<file path="config.mk">
export PLATFORM = asap7
export DESIGN_NAME = serial_compare_ctrl
export DESIGN_NICKNAME = d
export VERILOG_FILES = /design/src/rtl/serial_compare_ctrl_pkg.sv /design/src/rtl/greater_than_2.sv /design/src/rtl/serial_compare_ctrl.sv
export SDC_FILE = /design/constraint.sdc
export NUM_CORES = 1
export LEC_CHECK = 0
export ABC_AREA = 0
export CORE_MARGIN = 0.75
export CORE_UTILIZATION = 55
export CORNER = TC
export DETAILED_ROUTE_END_ITERATION = 8
export DONT_BUFFER_PORTS = 1
export PLACE_DENSITY = 0.72
export SLEW_MARGIN = 25
export SYNTH_ARGS = -nofsm -noshare
export SYNTH_HDL_FRONTEND = slang
export SYNTH_HIERARCHICAL = 1
export SYNTH_MINIMUM_KEEP_SIZE = 0
export SYNTH_SLANG_ARGS = --single-unit
</file>
<file path="constraint.sdc">
# times in ps, capacitances in fF
create_clock -name clk -period 370 [get_ports clk]
set_clock_uncertainty 10 [all_clocks]
set_input_delay 18.5 -clock clk [delete_from_list [all_inputs] [get_ports clk]]
set_output_delay 18.5 -clock clk [all_outputs]
set_load 2 [all_outputs]
</file>
<file path="src/rtl/serial_compare_ctrl_pkg.sv">
// ----------------------------------------------------------------------------
// serial_compare_ctrl_pkg
// Shared definitions for the serial magnitude comparator:
//   state_t      - sequencer states (IDLE, COMPARE)
//   SLICE_W      - number of operand bits examined per clock
//   steps_width  - width of the steps counter for a given operand width
// ----------------------------------------------------------------------------
package serial_compare_ctrl_pkg;

    typedef enum logic {
        IDLE    = 1'b0,
        COMPARE = 1'b1
    } state_t;

    localparam int SLICE_W = 2;

    // The counter must be able to hold NSLICE itself, hence the +1.
    function automatic int steps_width(input int width);
        return $clog2(width / SLICE_W) + 1;
    endfunction

endpackage

</file>
<file path="src/rtl/greater_than_2.sv">
// ----------------------------------------------------------------------------
// greater_than_2
// Unsigned 2-bit magnitude comparator.
//   a, b : 2-bit unsigned operands
//   gt   : 1 when a > b
// ----------------------------------------------------------------------------
module greater_than_2 (
    input  logic [1:0] a,
    input  logic [1:0] b,
    output logic       gt
);

    // MSB decides unless the MSBs match, then the LSB decides.
    assign gt = (a[1] & ~b[1]) | ((a[1] ~^ b[1]) & a[0] & ~b[0]);

endmodule

</file>
<file path="src/rtl/serial_compare_ctrl.sv">
// ----------------------------------------------------------------------------
// serial_compare_ctrl
// Compares two unsigned WIDTH-bit operands two bits per clock, MSB slice
// first, stopping at the first slice that differs.
//   clk    : clock, rising edge
//   rst_n  : asynchronous active-low reset
//   start  : request, accepted only while ready=1
//   a, b   : operands, captured at the accept edge
//   ready  : idle, start will be accepted
//   done   : one-cycle pulse, result valid
//   gt/eq/lt : one-hot result, held until the next accept
//   steps  : number of slices evaluated for the last result
// ----------------------------------------------------------------------------
module serial_compare_ctrl
    import serial_compare_ctrl_pkg::*;
#(
    parameter  int WIDTH = 8,
    localparam int SW    = steps_width(WIDTH)
) (
    input  logic             clk,
    input  logic             rst_n,
    input  logic             start,
    input  logic [WIDTH-1:0] a,
    input  logic [WIDTH-1:0] b,
    output logic             ready,
    output logic             done,
    output logic             gt,
    output logic             eq,
    output logic             lt,
    output logic [SW-1:0]    steps
);

    localparam int NSLICE = WIDTH / SLICE_W;
    localparam int IW     = (NSLICE > 1) ? $clog2(NSLICE) : 1;
    localparam logic [IW-1:0] IDX_TOP = IW'(NSLICE - 1);

    state_t           state, state_nxt;
    logic [WIDTH-1:0] a_q, b_q, a_nxt, b_nxt;
    logic [IW-1:0]    idx, idx_nxt;
    logic [SW-1:0]    steps_nxt;
    logic             done_nxt, gt_nxt, eq_nxt, lt_nxt;
    logic [1:0]       sa, sb;
    logic             g, l;

    // Slice select: a compare over all slice positions keeps every part
    // select constant, which also covers the single-slice WIDTH=2 case.
    always_comb begin
        sa = '0;
        sb = '0;
        for (int i = 0; i < NSLICE; i++) begin
            if (idx == IW'(i)) begin
                sa = a_q[SLICE_W*i +: SLICE_W];
                sb = b_q[SLICE_W*i +: SLICE_W];
            end
        end
    end

    // Same comparator both ways round gives greater and less; equal when
    // neither fires.
    greater_than_2 u_gt_ab (
        .a  (sa),
        .b  (sb),
        .gt (g)
    );

    greater_than_2 u_gt_ba (
        .a  (sb),
        .b  (sa),
        .gt (l)
    );

    assign ready = (state == IDLE);

    always_ff @(posedge clk or negedge rst_n) begin
        if (!rst_n) begin
            state <= IDLE;
            a_q   <= '0;
            b_q   <= '0;
            idx   <= '0;
            steps <= '0;
            done  <= 1'b0;
            gt    <= 1'b0;
            eq    <= 1'b0;
            lt    <= 1'b0;
        end else begin
            state <= state_nxt;
            a_q   <= a_nxt;
            b_q   <= b_nxt;
            idx   <= idx_nxt;
            steps <= steps_nxt;
            done  <= done_nxt;
            gt    <= gt_nxt;
            eq    <= eq_nxt;
            lt    <= lt_nxt;
        end
    end

    always_comb begin
        state_nxt = state;
        a_nxt     = a_q;
        b_nxt     = b_q;
        idx_nxt   = idx;
        steps_nxt = steps;
        done_nxt  = 1'b0;
        gt_nxt    = gt;
        eq_nxt    = eq;
        lt_nxt    = lt;

        case (state)
            IDLE: begin
                // Also taken during the done cycle, giving back-to-back runs.
                if (start) begin
                    state_nxt = COMPARE;
                    a_nxt     = a;
                    b_nxt     = b;
                    idx_nxt   = IDX_TOP;
                    steps_nxt = '0;
                    gt_nxt    = 1'b0;
                    eq_nxt    = 1'b0;
                    lt_nxt    = 1'b0;
                end
            end
            COMPARE: begin
                steps_nxt = steps + SW'(1);
                if (g) begin
                    gt_nxt    = 1'b1;
                    done_nxt  = 1'b1;
                    state_nxt = IDLE;
                end else if (l) begin
                    lt_nxt    = 1'b1;
                    done_nxt  = 1'b1;
                    state_nxt = IDLE;
                end else if (idx == '0) begin
                    eq_nxt    = 1'b1;
                    done_nxt  = 1'b1;
                    state_nxt = IDLE;
                end else begin
                    idx_nxt   = idx - IW'(1);
                end
            end
            default: state_nxt = IDLE;
        endcase
    end

endmodule

</file>
<file path="asap7_excerpts/config.mk">
# From asap7/config.mk (excerpt)
# A value set with ?= is a default, which the design's own settings replace.
export DONT_USE_CELLS          = *x1p*_ASAP7* *xp*_ASAP7*
export DONT_USE_CELLS          += SDF* ICG*
export PLACE_DENSITY ?= 0.60
export MIN_ROUTING_LAYER       ?= M2
export MIN_CLK_ROUTING_LAYER   ?= M4
export MAX_ROUTING_LAYER       ?= M7
</file>
<file path="asap7_excerpts/tech.lef">
# From asap7/lef/asap7_tech_1x_201209.lef (excerpt)
LAYER M1
  TYPE ROUTING ;
  DIRECTION VERTICAL ;
  PITCH 0.036 ;
  WIDTH 0.018 ;
END M1
LAYER M2
  TYPE ROUTING ;
  DIRECTION HORIZONTAL ;
  WIDTH 0.018 ;
  PITCH 0.045 0.036 ;
END M2
LAYER M3
  TYPE ROUTING ;
  DIRECTION VERTICAL ;
  PITCH 0.036 ;
  WIDTH 0.018 ;
END M3
LAYER M4
  TYPE ROUTING ;
  DIRECTION HORIZONTAL ;
  PITCH 0.048 ;
  WIDTH 0.024 ;
END M4
LAYER M5
  TYPE ROUTING ;
  DIRECTION VERTICAL ;
  PITCH 0.048 ;
  WIDTH 0.024 ;
END M5
LAYER M6
  TYPE ROUTING ;
  DIRECTION HORIZONTAL ;
  PITCH 0.064 ;
  WIDTH 0.032 ;
END M6
LAYER M7
  TYPE ROUTING ;
  DIRECTION VERTICAL ;
  PITCH 0.064 ;
  WIDTH 0.032 ;
  TYPE ROUTING ;
  DIRECTION VERTICAL ;
END M7
# From asap7/lef/asap7sc7p5t_28_R_1x_220121a.lef (excerpt)
SITE asap7sc7p5t
  CLASS CORE ;
  SIZE 0.054 BY 0.270 ;
END asap7sc7p5t
</file>
<file path="asap7_excerpts/setRC.tcl">
# From asap7/setRC.tcl (excerpt)
# kohm/um and fF/um, for estimates until the routed wires are extracted.
set_layer_rc -layer M2 -resistance 4.62311E-02 -capacitance 1.84542E-01
set_layer_rc -layer M3 -resistance 3.63251E-02 -capacitance 1.53955E-01
set_layer_rc -layer M4 -resistance 2.03083E-02 -capacitance 1.89434E-01
set_layer_rc -layer M5 -resistance 1.93005E-02 -capacitance 1.71593E-01
set_layer_rc -layer M6 -resistance 1.18619E-02 -capacitance 1.76146E-01
set_layer_rc -layer M7 -resistance 1.25311E-02 -capacitance 1.47030E-01
set_wire_rc -signal -resistance 3.23151E-02 -capacitance 1.73323E-01
set_wire_rc -clock -resistance 5.13971E-02 -capacitance 1.44549E-01
</file>
<file path="asap7_excerpts/cells.lib">
/* Parts of the Liberty data used for synthesis and timing (excerpt, values as in the source). It
   holds, for a selection of cell families, the type with the most instances after synthesis of the
   first run. It also covers part of the worst setup path after layout of the first run. Delay
   tables are given for some arcs of that path, cut to the rows and columns near its slews and
   loads. Further tables are examples, with their first few index points only. All files have the
   units and conditions of the first. Other cells, attributes and tables are omitted. */
/* asap7/lib/NLDM/asap7sc7p5t_AO_RVT_TT_nldm_211120.lib.gz */
library (asap7sc7p5t_AO_RVT_TT_nldm_211120) {
  delay_model : table_lookup;
  capacitive_load_unit (1,ff);
  leakage_power_unit : "1pW";
  time_unit : "1ps";
  voltage_unit : "1V";
  nom_temperature : 25;
  nom_voltage : 0.7;
  operating_conditions (PVT_0P7V_25C) {
    process : 1;
    temperature : 25;
    voltage : 0.7;
  }
  power_lut_template (power_template_7x7_x1) {
    variable_1 : input_transition_time;
    variable_2 : total_output_net_capacitance;
  }
  cell (AO21x1_ASAP7_75t_R) {
    area : 0.08748;
    leakage_power () {
      value : 121.333;
    }
    pin (Y) {
      direction : output;
      function : "(A1 * A2) + (B)";
      internal_power () {
        related_pin : "B";
        when : "(!A1 * !A2)";
        rise_power (power_template_7x7_x1) {
          index_1 ("5, 10, 20");
          index_2 ("0.72, 1.44, 2.88");
          values ( \
            "0.101072, 0.105126, 0.108445", \
            "0.096912, 0.100737, 0.104178", \
            "0.092836, 0.0960597, 0.100402" \
          );
        }
      }
    }
    pin (A1) {
      direction : input;
      capacitance : 0.556025;
      rise_capacitance : 0.556025;
      fall_capacitance : 0.547479;
    }
    pin (A2) {
      direction : input;
      capacitance : 0.57002;
      rise_capacitance : 0.57002;
      fall_capacitance : 0.56961;
    }
    pin (B) {
      direction : input;
      capacitance : 0.570737;
      rise_capacitance : 0.56451;
      fall_capacitance : 0.570737;
    }
  }
}
/* asap7/lib/NLDM/asap7sc7p5t_INVBUF_RVT_TT_nldm_220122.lib.gz */
library (asap7sc7p5t_INVBUF_RVT_TT_nldm_211120) {
  lu_table_template (delay_template_7x7_x1) {
    variable_1 : input_net_transition;
    variable_2 : total_output_net_capacitance;
  }
  cell (BUFx6f_ASAP7_75t_R) {
    area : 0.1458;
    pin (Y) {
      direction : output;
      function : "A";
      timing () {
        related_pin : "A";
        timing_sense : positive_unate;
        timing_type : combinational;
        cell_rise (delay_template_7x7_x1) {
          index_1 ("20, 40, 80");
          index_2 ("5.76, 11.52, 23.04");
          values ( \
            "22.1322, 26.3731, 34.3126", \
            "27.1907, 31.4782, 39.4574", \
            "34.1041, 38.4662, 46.4557" \
          );
        }
      }
    }
    pin (A) {
      direction : input;
      capacitance : 1.20287;
      rise_capacitance : 1.20169;
      fall_capacitance : 1.20287;
    }
  }
  cell (INVx1_ASAP7_75t_R) {
    area : 0.04374;
    leakage_power () {
      value : 51.1588;
    }
    pin (Y) {
      direction : output;
      function : "!A";
    }
    pin (A) {
      direction : input;
      capacitance : 0.619928;
      rise_capacitance : 0.619928;
      fall_capacitance : 0.619647;
    }
  }
}
/* asap7/lib/NLDM/asap7sc7p5t_OA_RVT_TT_nldm_211120.lib.gz */
library (asap7sc7p5t_OA_RVT_TT_nldm_211120) {
  lu_table_template (delay_template_7x7_x1) {
    variable_1 : input_net_transition;
    variable_2 : total_output_net_capacitance;
  }
  cell (OA21x2_ASAP7_75t_R) {
    area : 0.10206;
    leakage_power () {
      value : 177.822;
    }
    pin (Y) {
      direction : output;
      function : "(A1 * B) + (A2 * B)";
      timing () {
        related_pin : "A2";
        timing_sense : positive_unate;
        timing_type : combinational;
        cell_rise (delay_template_7x7_x1) {
          index_1 ("10, 20, 40");
          index_2 ("1.44, 2.88");
          values ( \
            "21.9589, 25.6327", \
            "25.0815, 28.7889", \
            "30.4579, 34.2161" \
          );
        }
      }
    }
    pin (A1) {
      direction : input;
      capacitance : 0.554684;
      rise_capacitance : 0.547145;
      fall_capacitance : 0.554684;
    }
    pin (A2) {
      direction : input;
      capacitance : 0.584891;
      rise_capacitance : 0.583924;
      fall_capacitance : 0.584891;
    }
    pin (B) {
      direction : input;
      capacitance : 0.572654;
      rise_capacitance : 0.572654;
      fall_capacitance : 0.565111;
    }
  }
}
/* asap7/lib/NLDM/asap7sc7p5t_SEQ_RVT_TT_nldm_220123.lib */
library (asap7sc7p5t_SEQ_RVT_TT_nldm_220123) {
  power_lut_template (passive_power_template_7x1) {
    variable_1 : input_transition_time;
  }
  cell (DFFASRHQNx1_ASAP7_75t_R) {
    area : 0.37908;
    leakage_power () {
      value : 288.555;
    }
    pin (QN) {
      direction : output;
      function : "IQN";
    }
    pin (CLK) {
      direction : input;
      capacitance : 0.462899;
      rise_capacitance : 0.462899;
      fall_capacitance : 0.461096;
      internal_power () {
        when : "(!D * !RESETN * !SETN * !QN)";
        rise_power (passive_power_template_7x1) {
          index_1 ("5, 10, 20");
          values ( \
            "0.267014, 0.264108, 0.259228" \
          );
        }
      }
    }
    pin (D) {
      direction : input;
      capacitance : 0.561679;
      rise_capacitance : 0.561679;
      fall_capacitance : 0.558755;
    }
    pin (RESETN) {
      direction : input;
      capacitance : 0.73979;
      rise_capacitance : 0.73979;
      fall_capacitance : 0.737324;
    }
    pin (SETN) {
      direction : input;
      capacitance : 1.07945;
      rise_capacitance : 1.07724;
      fall_capacitance : 1.07945;
    }
    ff (IQN,IQNN) {
      clear : "!SETN";
      clocked_on : "CLK";
      next_state : "!D";
      preset : "!RESETN";
    }
  }
}
/* asap7/lib/NLDM/asap7sc7p5t_SIMPLE_RVT_TT_nldm_211120.lib.gz */
library (asap7sc7p5t_SIMPLE_RVT_TT_nldm_211120) {
  lu_table_template (delay_template_7x7_x1) {
    variable_1 : input_net_transition;
    variable_2 : total_output_net_capacitance;
  }
  cell (AND3x1_ASAP7_75t_R) {
    area : 0.08748;
    pin (Y) {
      direction : output;
      function : "(A * B * C)";
      timing () {
        related_pin : "C";
        timing_sense : positive_unate;
        timing_type : combinational;
        cell_rise (delay_template_7x7_x1) {
          index_1 ("20, 40");
          index_2 ("0.72, 1.44");
          values ( \
            "26.0358, 29.7683", \
            "28.9377, 32.7618" \
          );
        }
      }
    }
    pin (A) {
      direction : input;
      capacitance : 0.589755;
      rise_capacitance : 0.589102;
      fall_capacitance : 0.589755;
    }
    pin (B) {
      direction : input;
      capacitance : 0.553015;
      rise_capacitance : 0.553015;
      fall_capacitance : 0.541101;
    }
    pin (C) {
      direction : input;
      capacitance : 0.55229;
      rise_capacitance : 0.55229;
      fall_capacitance : 0.539277;
    }
  }
  cell (NAND2x1_ASAP7_75t_R) {
    area : 0.08748;
    leakage_power () {
      value : 91.2355;
    }
    pin (Y) {
      direction : output;
      function : "(!A) + (!B)";
    }
    pin (A) {
      direction : input;
      capacitance : 0.990183;
      rise_capacitance : 0.990183;
      fall_capacitance : 0.953971;
    }
    pin (B) {
      direction : input;
      capacitance : 0.990331;
      rise_capacitance : 0.988843;
      fall_capacitance : 0.990331;
    }
  }
  cell (NOR2x1_ASAP7_75t_R) {
    area : 0.08748;
    pin (Y) {
      direction : output;
      function : "(!A * !B)";
      timing () {
        related_pin : "A";
        timing_sense : negative_unate;
        timing_type : combinational;
        cell_rise (delay_template_7x7_x1) {
          index_1 ("20, 40");
          index_2 ("1.44, 2.88");
          values ( \
            "16.6966, 22.4117", \
            "20.6124, 27.3509" \
          );
        }
      }
    }
    pin (A) {
      direction : input;
      capacitance : 1.00136;
      rise_capacitance : 0.963743;
      fall_capacitance : 1.00136;
    }
    pin (B) {
      direction : input;
      capacitance : 1.01718;
      rise_capacitance : 1.01718;
      fall_capacitance : 1.01471;
    }
  }
}
</file>
==> After elaboration in Yosys (flattened, before gate mapping) <==
Cells that the tools add are included.
{ "word_totals": {"register_bits": 26, "input_bits": 19, "elab_cells": 75} }
{ "op_classes": {"eq_ne": 10, "bitwise": 14, "n_mux": 34, "addsub": 2, "reduce_logical": 6} }
{ "ops": {"columns": ["op", "count"], "rows": [
  ["2-bit 2-to-1 mux", 12],
  ["1-bit 2-to-1 mux", 15],
  ["2-bit != test, second input constant", 4],
  ["1-bit case mux with 2 select lines", 4],
  ["4-bit AND reduction", 2],
  ["1-bit bitwise AND", 6],
  ["2-bit by 1-bit != test with 1-bit output, second input constant", 3],
  ["3-bit case mux with 2 select lines", 1],
  ["1-bit NOT", 5],
  ["2-bit == test, second input constant", 2],
  ["2-bit case mux with 2 select lines", 1],
  ["2-bit AND reduction", 2],
  ["3-bit by 1-bit adder with 3-bit output, second input constant", 1],
  ["3-bit 2-to-1 mux", 1],
  ["3-bit AND reduction", 1],
  ["2-bit by 1-bit == test with 1-bit output, second input constant", 1],
  ["2-bit logical NOT", 1],
  ["1-bit bitwise OR", 2],
  ["2-bit by 1-bit subtractor with 2-bit output, second input constant", 1],
  ["1-bit XNOR", 1]
]} }

==> Longest topological paths before layout <==
Gate-level depths: netlist of the first run.
{ "depth": {"depth_word": 12, "depth_mapped": 10, "ltp_nobuf": 9} }

==> Cells and area by module <==
Netlist of the first run, hierarchy kept.
{ "modules_own_cells": {"columns": ["mod", "instances", "area_per_inst_um2", "cells_each"], "rows": [
  ["serial_compare_ctrl", 1, 19.610, 135],
  ["greater_than_2", 2, 0.306, 4]
]} }

==> Worst setup path after synthesis of the first run <==
OpenSTA, ideal clock, no wires.
{ "synth_timing": {"path_kind": "register to register", "start": "reg idx[1]", "end": "reg eq", "slack_ps": 56.7, "t_required_ps": 341.2, "arrival_ps": 284.4, "stages_incl_launch_ff": 9, "period_less_slack_ps": 313.3, "cell_sequence": "DFFASRHQNx1 > BUFx2 > OA211x2 > AO21x2 > AND2x2 > MAJx2 > NOR2x1 > AND3x1 > OA21x2"} }
{ "synth_rtl": {"columns": ["item", "line_no", "rtl"], "rows": [
  ["start: declaration", "serial_compare_ctrl.sv:39", "logic [IW-1:0] idx, idx_nxt;"],
  ["start signal: assignment", "serial_compare_ctrl.sv:89", "idx <= idx_nxt;"],
  ["2-bit logical NOT", "serial_compare_ctrl.sv:51", "if (idx == IW'(i)) begin"],
  ["2-bit 2-to-1 mux (3 in a row)", "serial_compare_ctrl.sv:51", null],
  ["2-bit 2-to-1 mux *", "serial_compare_ctrl.sv:51", null],
  ["net sa[0]", "serial_compare_ctrl.sv:42", "logic [1:0] sa, sb;"],
  ["1-bit bitwise AND * (2 in a row)", "greater_than_2.sv:14", "assign gt = (a[1] & ~b[1]) | ((a[1] ~^ b[1]) & a[0] & ~b[0]);"],
  ["1-bit bitwise OR *", "greater_than_2.sv:14", null],
  ["net g", "serial_compare_ctrl.sv:43", "logic g, l;"],
  ["2-bit != test (no line) *", null, null],
  ["4-bit AND reduction (no line) *", null, null],
  ["end signal: assignment", "serial_compare_ctrl.sv:93", "eq <= eq_nxt;"],
  ["end: declaration", "serial_compare_ctrl.sv:28", "output logic eq,"]
]} }
Mark *: on every way through the listed nets, which the timed path passes. The rest lies on a longest branch.
A chain may end at the register's enable or synchronous reset.

==> Worst setup path in the final report of the first run <==
Same ends and word-level chain as after synthesis.

==> The excerpt's cells in the synthesized netlist of the first run <==
{ "synth_cells_by_type": {"columns": ["lib_cell", "count", "total_area_um2"], "rows": [
  ["DFFASRHQNx1", 26, 9.856],
  ["INVx1", 22, 0.962],
  ["AO21x1", 15, 1.312],
  ["NAND2x1", 15, 1.312],
  ["OA21x2", 11, 1.123],
  ["AND3x1", 9, 0.787],
  ["NOR2x1", 6, 0.525],
  ["BUFx6f", 5, 0.729],
  ["types not in the excerpt (16)", 34, 3.616],
  ["all cells", 143, 20.222]
]} }

==> Cell delays on the worst setup path of the routed design of the first run <==
Extracted parasitics: loads include the wires, and delays are computed at the effective capacitance, not at the whole load.
{ "layout_launch": {"path_kind": "register to register", "launch_clock_arrival_ps": 48.2} }
{ "layout_arcs": {"columns": ["lib_cell", "pins", "edge_in_out", "input_wire_delay_ps", "in_slew_ps", "load_cap_fF", "arc_delay_ps", "out_arrival_ps"], "rows": [
  ["DFFASRHQNx1", "CLK to QN", "rise to rise", 0.0, 39.3, 4.26, 82.0, 130.2],
  ["BUFx6f", "A to Y", "rise to rise", 0.5, 52.7, 14.31, 34.6, 165.3],
  ["NAND2x1", "B to Y", "rise to fall", 2.5, 28.7, 0.79, 11.7, 179.4],
  ["OA211x2", "B to Y", "fall to fall", 0.1, 13.1, 0.68, 35.7, 215.3],
  ["AO21x2", "B to Y", "fall to fall", 0.1, 12.8, 1.30, 27.0, 242.3],
  ["AND2x2", "B to Y", "fall to fall", 0.1, 10.8, 1.02, 20.0, 262.4],
  ["MAJx2", "C to Y", "fall to fall", 0.1, 8.5, 4.38, 34.7, 297.2],
  ["NOR2x1", "A to Y", "fall to rise", 0.4, 23.1, 2.66, 22.2, 319.8],
  ["AND3x1", "C to Y", "rise to rise", 0.1, 29.4, 0.77, 27.6, 347.5],
  ["OA21x2", "A2 to Y", "rise to rise", 0.1, 13.9, 0.67, 21.2, 368.8]
]} }
{ "layout_capture": {"arrival_ps": 368.9, "t_required_ps": 397.9, "slack_ps": 29.0} }

==> results of run 1 <==
sequential cells by signal, summed over array words and instances (netlist names):
| name | flops |
|---|---|
| a_q | 8 |
| b_q | 8 |
| steps | 3 |
| idx | 2 |
| done | 1 |
| eq | 1 |
| gt | 1 |
| lt | 1 |
| state | 1 |
layer usage:
metal | GRT usage | vias up
M2 | 0.1725 | 833
M3 | 0.1731 | 102
M4 | 0.02317 | 19
M5 | 0.02297 | 0
M7 | 0 | -
M6 | 0 | 0
M1 | - | 581
cell type report:
class | instances | area [sq um] | area share
Tap cell | 44 | 1.283 | 0.04997
Multi-Input combinational cell | 85 | 8.340 | 0.3248
Clock buffer | 3 | 0.2187 | 0.008518
Sequential cell | 26 | 9.856 | 0.3839
Tie cell | 26 | 1.137 | 0.04429
Inverter | 23 | 1.021 | 0.03975
Timing Repair Buffer | 51 | 3.820 | 0.1488
kinds of logic after synthesis:
group	after synthesis	synth area share
AO/OA/AOI/OAI	44	0.2228
other	1	0.002163
buffers and inverters	31	0.09805
adder cells (fa/ha/maj)	2	0.01298
flip-flops	26	0.4874
AND/OR/NAND/NOR	39	0.1766
through the flow:
step / cell area (sq um) / total power (W) / worst slack, ps
floorplan: 21.32 / 0.0003842 / 56.74
global placement: 21.96 / 0.0003888 / 39.47
detailed placement: 21.96 / 0.0003931 / 37.15
CTS: 25.46 / 0.0004495 / 32.73
global route: 25.68 / 0.0004681 / 21.12
finish: 25.68 / 0.0004504 / 29.03
power breakdown:
part	switching [W]	total [W]	internal (W)
logic	0.000121	0.000254	0.000133
clock network	0.0000229	0.0000315	0.00000853
registers	0.0000279	0.000165	0.000137
total	0.000171	0.000450	0.000279
worst min-delay path, cell delays in order:
cell and delay, ps:
BUFx2 14, BUFx2 16, BUFx2 54
path summary, 6_finish.rpt:
path | to | cells after the start | slack (ps) | start
worst min register to register | a_q[6] | 2 | 61 | a_q[6]
min in group clk | b_q[6] | 4 | 3 | b[6]
max in group asynchronous | gt | 3 | 319 | rst_n
worst max-delay path | eq | 9 | 29 | idx[1]
worst max register to register | eq | 9 | 29 | idx[1]
worst min-delay path | a_q[0] | 3 | 1 | rst_n
synth_stat cells (4+ instances only):
cell	number	area (sq um)
BUFx6f	5	0.7290
AO21x2	10	1.021
AO21x1	15	1.312
DFFASRHQNx1	26	9.856
OA211x2	4	0.4666
NOR2x1	6	0.5249
AND2x2	5	0.4374
OA21x2	11	1.123
INVx1	22	0.9623
NAND2x1	15	1.312
AND3x1	9	0.7873
==> summary.md, run 1 <==
| Metric | Value |
|---|---|
| Status | complete, no violations |
| RSZ-0062 raised after global routing | no |
| CP cell instances | BUFx6f, NAND2x1, OA211x2, AO21x2, AND2x2, MAJx2, NOR2x1, AND3x1, OA21x2 |
| Die X | 7.563 um |
| Cells after DPL | 207 |
| Hold_buf cts | 45 |
| DRC viols | 0 |
| Clock-pin slew on the worst setup and hold paths | 41 ps |
| Share of layout cells above drive strength 1 | 0.4159 |
| Ys flop type | DFFASRHQNx1 |
| P per Cell Area | 17540 nW/um^2 |
| Die area | 57.20 sq um |
| M4 WL | 33 um |
| Root Buffer | BUFx2 |
| Routed wire length | 350 um |
| Crit Path Category | reg2reg |
| Hold Vio Cnt, Final | 0 |
| Largest net degree at the start of global routing | 27 |
| Setup tns final | 0 ps |
| Worst-Skew Late Latency | 50 ps |
| Fin nets | 235 |
| Pleak | 16.48 nW |
| Vias/cell | 5.950 |
| Setup Viol. Count Final | 0 |
| Num CTS Buffers | 3 |
| Most frequent cells in the layout | 51 x BUFx2, 26 x DFFASRHQNx1, 26 x TIEHIx1, 22 x INVx1 |
| First-iteration detailed-routing DRC count | 46 |
| Hold Crit Class | in2async |
| Die height | 7.563 um |
| Critical path's top delay family | compound AO/OA/AOI/OAI gates |
| Worst VDD drop | 4939 uV |
| FILL cells | 189 |
| Syn Area/Cell | 0.1414 sq um |
| Fin cells | 258 |
| Relative slew slack | 0.6278 |
| PortBufs | 0 |
| 1st-pass router iterations | 2 |
| Detailed-route via count | 1535 |
| Top routing layer in use | M5 |
| Starting Density | 0.5629 |
| CP max-delay cell | DFFASRHQNx1 |
| Vias in the first global route | 1433 |
| Post-DP HPWL | 240 um |
| Ys async rst share | 1.000 |
| Mapped Cells | 143 |
| Max Cap Viol | 0 |
| I/O pins | 27 |
| Total grt overflow | 0 |
| Total core area | 35.93 sq um |
| Critical path required time | 398 ps |
| Drt wl/cell | 1.357 um |
| FMAX | 2933 MHz |
| Post-CTS Resized | 0 |
| Ys Warns | 34 |
| Commonest non-fill, non-tap cell in the layout | BUFx2 |
| Final core occ | 0.7147 |
| WHS | 1.078 ps |
| WP buf/inv | 1 |
| TritonCTS clock tree | done |
| Critical path's largest stage delay | 82 ps |
| CTS max path bufs | 2 |
| Final min period | 341.0 ps |
| M3 wire len | 179 um |
| First-pass GRT wire length | 592 um |
| Post-synthesis cell type count | 24 |
| ANT cells | 0 |
| GRT Overall Usage | 0.08049 |
| DRT M2 WL | 124 um |
| Seq cells post-synth | 26 |
| Critical Path AT | 369 ps |
| Final RePlAce weighted congestion | 0.4865 |
| Cell Area, Synth | 20.22 sq um |
| Worst Path Max Fanout | 17 |
| Crit path launch type | register |
| Crit share post-route | 0.9215 |
| DRT antenna net count | 0 |
| Seq/Total Area, Yosys | 0.4874 |
| Tightest Pin Transition | 119.1 ps |
| H-tree levels | 1 |
| Post-CTS setup buffer count | 0 |
| Layout area overhead | 26.97% |
| Critical Path Sink Type | register |
| Slew Limit Fails | 0 |
| Rows | 22 |
| Num Clock Sinks | 26 |
(Power assumes the default switching activity.)
==> run 2: changes to the inputs <==
- ABC_AREA: 0 -> 1
- CAP_MARGIN: not set -> 20
==> run 2 against run 1 <==
Die area rose by 2.6%. Setup slack got worse by 1.4 ps. Register-to-register slack barely moved. Critical path type unchanged. Via count fell by 6.8%. Critical path depth rose by 1. Cell count rose by 1.2%.
==> summary.md, run 2 <==
| Metric | Value |
|---|---|
| Status | complete, no violations (unchanged) |
| Num Clock Sinks | 26 (unchanged) |
| Root Buffer | BUFx2 (unchanged) |
| Ys Warns | 34 (unchanged) |
| Crit share post-route | 0.9253 (was 0.9215) |
| First-iteration detailed-routing DRC count | 26 (was 46) |
| Switching Share | 0.4315 (was 0.3805) |
| Post-CTS Resized | 0 (unchanged) |
| Mapped Cells | 141 (was 143) |
| Yosys top cell by area | DFFASRHQNx1 (unchanged) |
| Worst-Skew Late Latency | 49 ps (was 50 ps) |
| Largest registers | a_q x8, b_q x8, steps x3 (unchanged) |
| Final core occ | 0.7313 (was 0.7147) |
| Commonest cells post-synth | 26 x DFFASRHQNx1, 18 x NOR2x1, 17 x NAND2x1 (was 26 x DFFASRHQNx1, 22 x INVx1, 15 x AO21x1, 15 x NAND2x1, 11 x OA21x2) |
| Fin nets | 238 (was 235) |
| Worst Path Max Fanout | 6 (was 17) |
| Layout area overhead | 26.95% (was 26.97%) |
| Critical path required time | 394 ps (was 398 ps) |
| Starting Density | 0.5760 (was 0.5629) |
| ANT cells | 0 (unchanged) |
| Detailed-route via count | 1430 (was 1535) |
| Hold Vio Cnt, Final | 0 (unchanged) |
| Reg power frac | 0.359 (was 0.366) |
| GRT Overall Usage | 0.08328 (was 0.08049) |
| Syn Area/Cell | 0.1481 sq um (was 0.1414 sq um) |
| Die height | 7.661 um (was 7.563 um) |
| Cell Area, Synth | 20.88 sq um (was 20.22 sq um) |
| I/O pins | 27 (unchanged) |
| Pleak | 16.71 nW (was 16.48 nW) |
| TritonCTS clock tree | done (unchanged) |
| Vias in the first global route | 1480 (was 1433) |
| Crit path launch type | register (unchanged) |
| Seq cells post-synth | 26 (unchanged) |
| Total grt overflow | 0 (unchanged) |
| Clock share of power | 0.067 (was 0.070) |
| Die area | 58.69 sq um (was 57.20 sq um) |
| Post-DP HPWL | 242.4 um (was 240 um) |
| M3 GRT Util | 0.1813 (was 0.1731) |
| Most frequent cells in the layout | 53 x BUFx2, 26 x DFFASRHQNx1, 26 x TIEHIx1, 18 x NOR2x1, 17 x NAND2x1 (was 51 x BUFx2, 26 x DFFASRHQNx1, 26 x TIEHIx1, 22 x INVx1) |
| Clock-pin slew on the worst setup and hold paths | 42 ps (was 41 ps) |
| Total core area | 36.25 sq um (was 35.93 sq um) |
| Pint | 0.0002718 W (was 0.0002790 W) |
| Max Cap Viol | 0 (unchanged) |
| Rows | 22 (unchanged) |
| Setup Viol. Count Final | 0 (unchanged) |
| M3 wire len | 191 um (was 179 um) |
| DRT M2 WL | 122 um (was 124 um) |
| M4 WL | 30 um (was 33 um) |
| Post-synthesis cell type count | 31 (was 24) |
| DP Area | 22.64 sq um (was 21.96 sq um) |
| Top-count cell post-synth | DFFASRHQNx1 (unchanged) |
| FILL cells | 182 (was 189) |
| Fin area | 26.51 sq um (was 25.68 sq um) |
| Vias/cell | 5.479 (was 5.950) |
| Setup tns final | 0 ps (unchanged) |
| Largest net degree at the start of global routing | 27 (unchanged) |
| Relative slew slack | 0.6602 (was 0.6278) |
| Crit Path Category | reg2reg (unchanged) |
| M2 Track Usage GR | 0.1722 (was 0.1725) |
| Critical Path AT | 367 ps (was 369 ps) |
| Tightest Pin Transition | 108.7 ps (was 119.1 ps) |
| Final min period | 342.3 ps (was 341.0 ps) |
| Net switching power | 0.0002063 W (was 0.0001714 W) |
| 1st-pass router iterations | 3 (was 2) |
| Routed wire length | 357 um (was 350 um) |
| Slew Limit Fails | 0 (unchanged) |
| H-tree levels | 1 (unchanged) |
| Gate power share | 0.574 (was 0.564) |
| Drt wl/cell | 1.368 um (was 1.357 um) |
| Critical Path Sink Type | register (unchanged) |
| DRT antenna net count | 0 (unchanged) |
| Num CTS Buffers | 3 (unchanged) |
| First-pass GRT wire length | 621 um (was 592 um) |
| Die X | 7.661 um (was 7.563 um) |
| DRC viols | 0 (unchanged) |
| Hold_buf cts | 50 (was 45) |
| Post-CTS setup buffer count | 0 (unchanged) |
| Share of layout cells above drive strength 1 | 0.4101 (was 0.4159) |
| Ys async rst share | 1.000 (unchanged) |
| Synth top area share | 0.4721 (was 0.4874) |
| Final RePlAce weighted congestion | 0.5030 (was 0.4865) |
| Ys flop type | DFFASRHQNx1 (unchanged) |
| P per Cell Area | 18040 nW/um^2 (was 17540 nW/um^2) |
| Hold Crit Class | in2async (unchanged) |
| M4 usage in global routing | 0.02297 (was 0.02317) |
| Worst VDD drop | 5197 uV (was 4939 uV) |
| Seq/Total Area, Yosys | 0.4721 (was 0.4874) |
| GR peak layer | M3 (unchanged) |
| CTS max path bufs | 2 (unchanged) |
| Dominant cells by area after synthesis | DFFASRHQNx1 47%, NOR2x1 7.5%, NAND2x1 7.1%, AO21x2 4.4%, AO21x1 3.8% (was DFFASRHQNx1 49%, AO21x1 6.5%, NAND2x1 6.5%, OA21x2 5.6%, AO21x2 5.0%) |
| Commonest non-fill, non-tap cell in the layout | BUFx2 (unchanged) |
| RSZ-0062 raised after global routing | no (unchanged) |
| PortBufs | 0 (unchanged) |
| FMAX | 2921 MHz (was 2933 MHz) |
## run 2: area by class of cell
| type | count | area [sq um] | share of cell area |
|---|---|---|---|
| Clock buffer | 3 | 0.2187 | 0.008251 |
| Inverter | 23 | 1.239 | 0.04675 |
| Tap cell | 44 | 1.283 | 0.04840 |
| Multi-Input combinational cell | 86 | 8.865 | 0.3344 |
| Timing Repair Buffer | 53 | 3.907 | 0.1474 |
| Tie cell | 26 | 1.137 | 0.04290 |
| Sequential cell | 26 | 9.856 | 0.3718 |
## run 2: per-layer routing
metal,vias to the layer above,part of all wire
M1,572,-
M7,-,0
M3,75,0.54
M4,19,0.084
M6,0,0
M2,764,0.34
M5,0,0.031
## run 2: worst max-delay path: stages, from the launching register on
cell and delay, ps:
DFFASRHQNx1 102, NAND2x1 43, OA22x2 33, NAND2x1 18, INVx3 13, NOR2x1 11, OAI21x1 26, NOR2x1 22
NAND2x1 16, NOR2x1 16, AOI21x1 14
## run 2: cells by family after synthesis
| kind of cell | count (synthesis) | share of synthesized area |
|---|---|---|
| buffers and inverters | 28 | 0.1013 |
| AND/OR/NAND/NOR | 49 | 0.2304 |
| XOR/XNOR | 1 | 0.007682 |
| AO/OA/AOI/OAI | 36 | 0.1865 |
| other | 1 | 0.002095 |
| flip-flops | 26 | 0.4721 |
## run 2: worst paths after layout
check                          from       end  slack, ps  cells after the start
setup / recovery             idx[1]    idx[1]         28                     10
hold / removal                rst_n  steps[1]        0.2                      3
setup reg to reg             idx[1]    idx[1]         28                     10
hold reg to reg            steps[2]  steps[2]         53                      1
max in group asynchronous     rst_n    b_q[1]        320                      3
min in group clk               b[6]    b_q[6]          2                      4
## run 2: stage by stage
| step | total power, W | hold WS [ps] | worst slack [ps] | std cells |
|---|---|---|---|---|
| after floorplan | 0.0004070 | -12.66 | 69.07 | 166 |
| after global placement | 0.0004102 | -12.22 | 30.41 | 208 |
| after detailed placement | 0.0004151 | -12.27 | 27.18 | 208 |
| after CTS | 0.0004767 | 0.5735 | 27.36 | 261 |
| after global routing | 0.0004975 | 1.302 | 14.38 | 261 |
| final | 0.0004782 | 0.2146 | 27.65 | 261 |
## run 2: power by group through the flow
| stage | Combinational [W] | Clock [W] | Sequential (W) |
|---|---|---|---|
| floorplan | 0.000242 | 0 | 0.000165 |
| global placement | 0.000236 | 0 | 0.000174 |
| detailed placement | 0.000240 | 0 | 0.000175 |
| CTS | 0.000273 | 0.0000319 | 0.000172 |
| global route | 0.000290 | 0.0000337 | 0.000174 |
| finish | 0.000275 | 0.0000318 | 0.000172 |
==> run 3: changes to the inputs <==
- BUFFER_PORTS_ARGS: not set -> -buffer_cell BUFx2_ASAP7_75t_R
- DONT_BUFFER_PORTS: 1 -> not set
- GPL_ROUTABILITY_DRIVEN: not set -> 0
- PLACE_DENSITY: 0.72 -> 0.78
==> run 3 against run 2 <==
The run now ends with negative hold slack unresolved. Highest routed layer unchanged. Maximum frequency rose by 0.76%. Largest power group unchanged. Setup slack better by 2.6 ps. Sequential power about the same. Combinational power decreased by 4%. Routed wire length fell by 3.4%. Cell area grew 3.0%.
==> summary.md, run 3 (synthesis results as in run 2) <==
| Metric | Value |
|---|---|
| H-tree levels | 1 (unchanged) |
| First-iteration detailed-routing DRC count | 12 (was 26) |
| Tightest Pin Transition | 109.9 ps (was 108.7 ps) |
| ANT cells | 0 (unchanged) |
| Critical Path AT | 364 ps (was 367 ps) |
| DRT antenna net count | 0 (unchanged) |
| Relative slew slack | 0.6567 (was 0.6602) |
| Net switching power | 0.0002031 W (was 0.0002063 W) |
| Num CTS Buffers | 3 (unchanged) |
| RSZ-0062 raised after global routing | no (unchanged) |
| Total grt overflow | 0 (unchanged) |
| Gate power share | 0.565 (was 0.574) |
| DRC viols | 0 (unchanged) |
| Setup tns final | 0 ps (unchanged) |
| Largest net degree at the start of global routing | 27 (unchanged) |
| Crit share post-route | 0.9183 (was 0.9253) |
| Die height | 7.661 um (unchanged) |
| Vias in the first global route | 1499 (was 1480) |
| GRT Overall Usage | 0.07898 (was 0.08328) |
| Routed wire length | 345 um (was 357 um) |
| M4 usage in global routing | 0.01795 (was 0.02297) |
| Switching Share | 0.4337 (was 0.4315) |
| Clock-pin slew on the worst setup and hold paths | 41 ps (was 42 ps) |
| Critical Path Sink Type | register (unchanged) |
| TritonCTS clock tree | done (unchanged) |
| CTS max path bufs | 2 (unchanged) |
| FMAX | 2943 MHz (was 2921 MHz) |
| Worst reg-to-reg setup slack | 30 ps (was 28 ps) |
| WHS | -0.8634 ps (was 0.2146 ps) |
| I/O pins | 27 (unchanged) |
| Status | complete, but fails checks (was complete, no violations) |
| Worst-Skew Late Latency | 50 ps (was 49 ps) |
| Setup Viol. Count Final | 0 (unchanged) |
| Hold Vio Cnt, Final | 7 (was 0) |
| Pint | 0.0002651 W (was 0.0002718 W) |
| Root Buffer | BUFx2 (unchanged) |
| Drt wl/cell | 1.268 um (was 1.368 um) |
| Fin nets | 249 (was 238) |
| Commonest non-fill, non-tap cell in the layout | BUFx2 (unchanged) |
| Largest registers | a_q x8, b_q x8, steps x3 (unchanged) |
| PortBufs | 26 (was 0) |
| Hold Crit Class | in2async (unchanged) |
| M3 GRT Util | 0.1730 (was 0.1813) |
| Rows | 22 (unchanged) |
| Worst VDD drop | 5118 uV (was 5197 uV) |
| Die X | 7.661 um (unchanged) |
| Worst Path Max Fanout | 6 (unchanged) |
| M2 Track Usage GR | 0.1640 (was 0.1722) |
| Crit path launch type | register (unchanged) |
| Starting Density | 0.5760 (unchanged) |
| P per Cell Area | 17150 nW/um^2 (was 18040 nW/um^2) |
| Pleak | 17.53 nW (was 16.71 nW) |
| Num Clock Sinks | 26 (unchanged) |
| Detailed-route via count | 1483 (was 1430) |
| Final min period | 339.8 ps (was 342.3 ps) |
| Tot Pwr | 0.0004682 W (was 0.0004782 W) |
| CP max-delay cell | DFFASRHQNx1 (unchanged) |
| Most frequent cells in the layout | 64 x BUFx2, 26 x DFFASRHQNx1, 26 x TIEHIx1, 18 x NOR2x1, 17 x NAND2x1 (was 53 x BUFx2, 26 x DFFASRHQNx1, 26 x TIEHIx1, 18 x NOR2x1, 17 x NAND2x1) |
| Total core area | 36.25 sq um (unchanged) |
| Layout area overhead | 30.79% (was 26.95%) |
| Share of layout cells above drive strength 1 | 0.4386 (was 0.4101) |
| Post-DP HPWL | 251.5 um (was 242.4 um) |
| FILL cells | 187 (was 182) |
| Critical path required time | 394 ps (about the same) |
| Reg power frac | 0.367 (was 0.359) |
| Crit Path Category | reg2reg (unchanged) |
| GR peak layer | M3 (unchanged) |
| Die area | 58.69 sq um (unchanged) |
| 1st-pass router iterations | 2 (was 3) |
| Clock share of power | 0.068 (was 0.067) |
| Slew Limit Fails | 0 (unchanged) |
| Vias/cell | 5.452 (was 5.479) |
| Max Cap Viol | 0 (unchanged) |
| First-pass GRT wire length | 598 um (was 621 um) |
| Post-CTS setup buffer count | 0 (unchanged) |
| CP cell instances | NAND2x1, OA22x2, NAND2x1, INVx3, NOR2x1, OAI21x1, NOR2x1, NAND2x1, NOR2x1, AOI21x1 (unchanged) |
| Failing checks | negative hold slack |
| Critical path's largest stage delay | 101 ps (was 102 ps) |
## run 3: final cells by class
| cell class | instances | area [sq um] | area share |
|---|---|---|---|
| timing repair buffer | 64 | 4.709 | 0.1725 |
| tap | 44 | 1.283 | 0.04698 |
| tie | 26 | 1.137 | 0.04164 |
| multi-input combinational | 86 | 8.865 | 0.3246 |
| sequential | 26 | 9.856 | 0.3609 |
| inverter | 23 | 1.239 | 0.04538 |
| clock buffer | 3 | 0.2187 | 0.008009 |
## run 3: path summary, 6_finish.rpt
kind	to	from	cells after the start
worst max-delay path	idx[1]	idx[1]	10
worst min-delay path	lt	rst_n	3
worst max register to register	idx[1]	idx[1]	10
worst min register to register	steps[1]	steps[1]	1
max in group asynchronous	b_q[0]	rst_n	3
min in group clk	b_q[1]	b[1]	4
## run 3: per-layer routing
layer	wire [um]	share of wire
M2	124	0.36
M3	182	0.53
M4	25	0.072
M5	12	0.035
M6	0	0
M7	0	0
## run 3: through the flow
step                std cells    util  area [sq um]  setup WS [ps]
floorplan                 166       -         21.97          69.07
global placement          234  0.6770         24.54          32.21
detailed placement        234  0.6770         24.54          29.34
CTS                       272  0.7534         27.31          29.02
global route              272  0.7534         27.31          15.01
finish                    272  0.7534         27.31          30.24
## run 3: what timing repair did
| item | CTS | global route |
|---|---|---|
| hold buffers | 35 | 0 |
| endpoints found under the hold margin | 44 | 0 |
| setup endpoints to repair | 0 | 0 |
| gates resized for setup | 0 | 0 |
## run 3: power groups by stage
stage | Combinational [W] | Sequential, W | Clock, W
2_1_floorplan | 0.000242 | 0.000165 | 0
3_3_place_gp | 0.000251 | 0.000174 | 0
3_5_place_dp | 0.000256 | 0.000175 | 0
4_1_cts | 0.000264 | 0.000172 | 0.0000321
5_1_grt | 0.000279 | 0.000175 | 0.0000340
6_report | 0.000265 | 0.000172 | 0.0000320
## run 3: worst max-delay path, delay by kind of cell, from the launching register on
family	cells	cell delay (ps)
compound gates	3	72
flops	1	101
buf+inv	1	13
simple gates	6	126
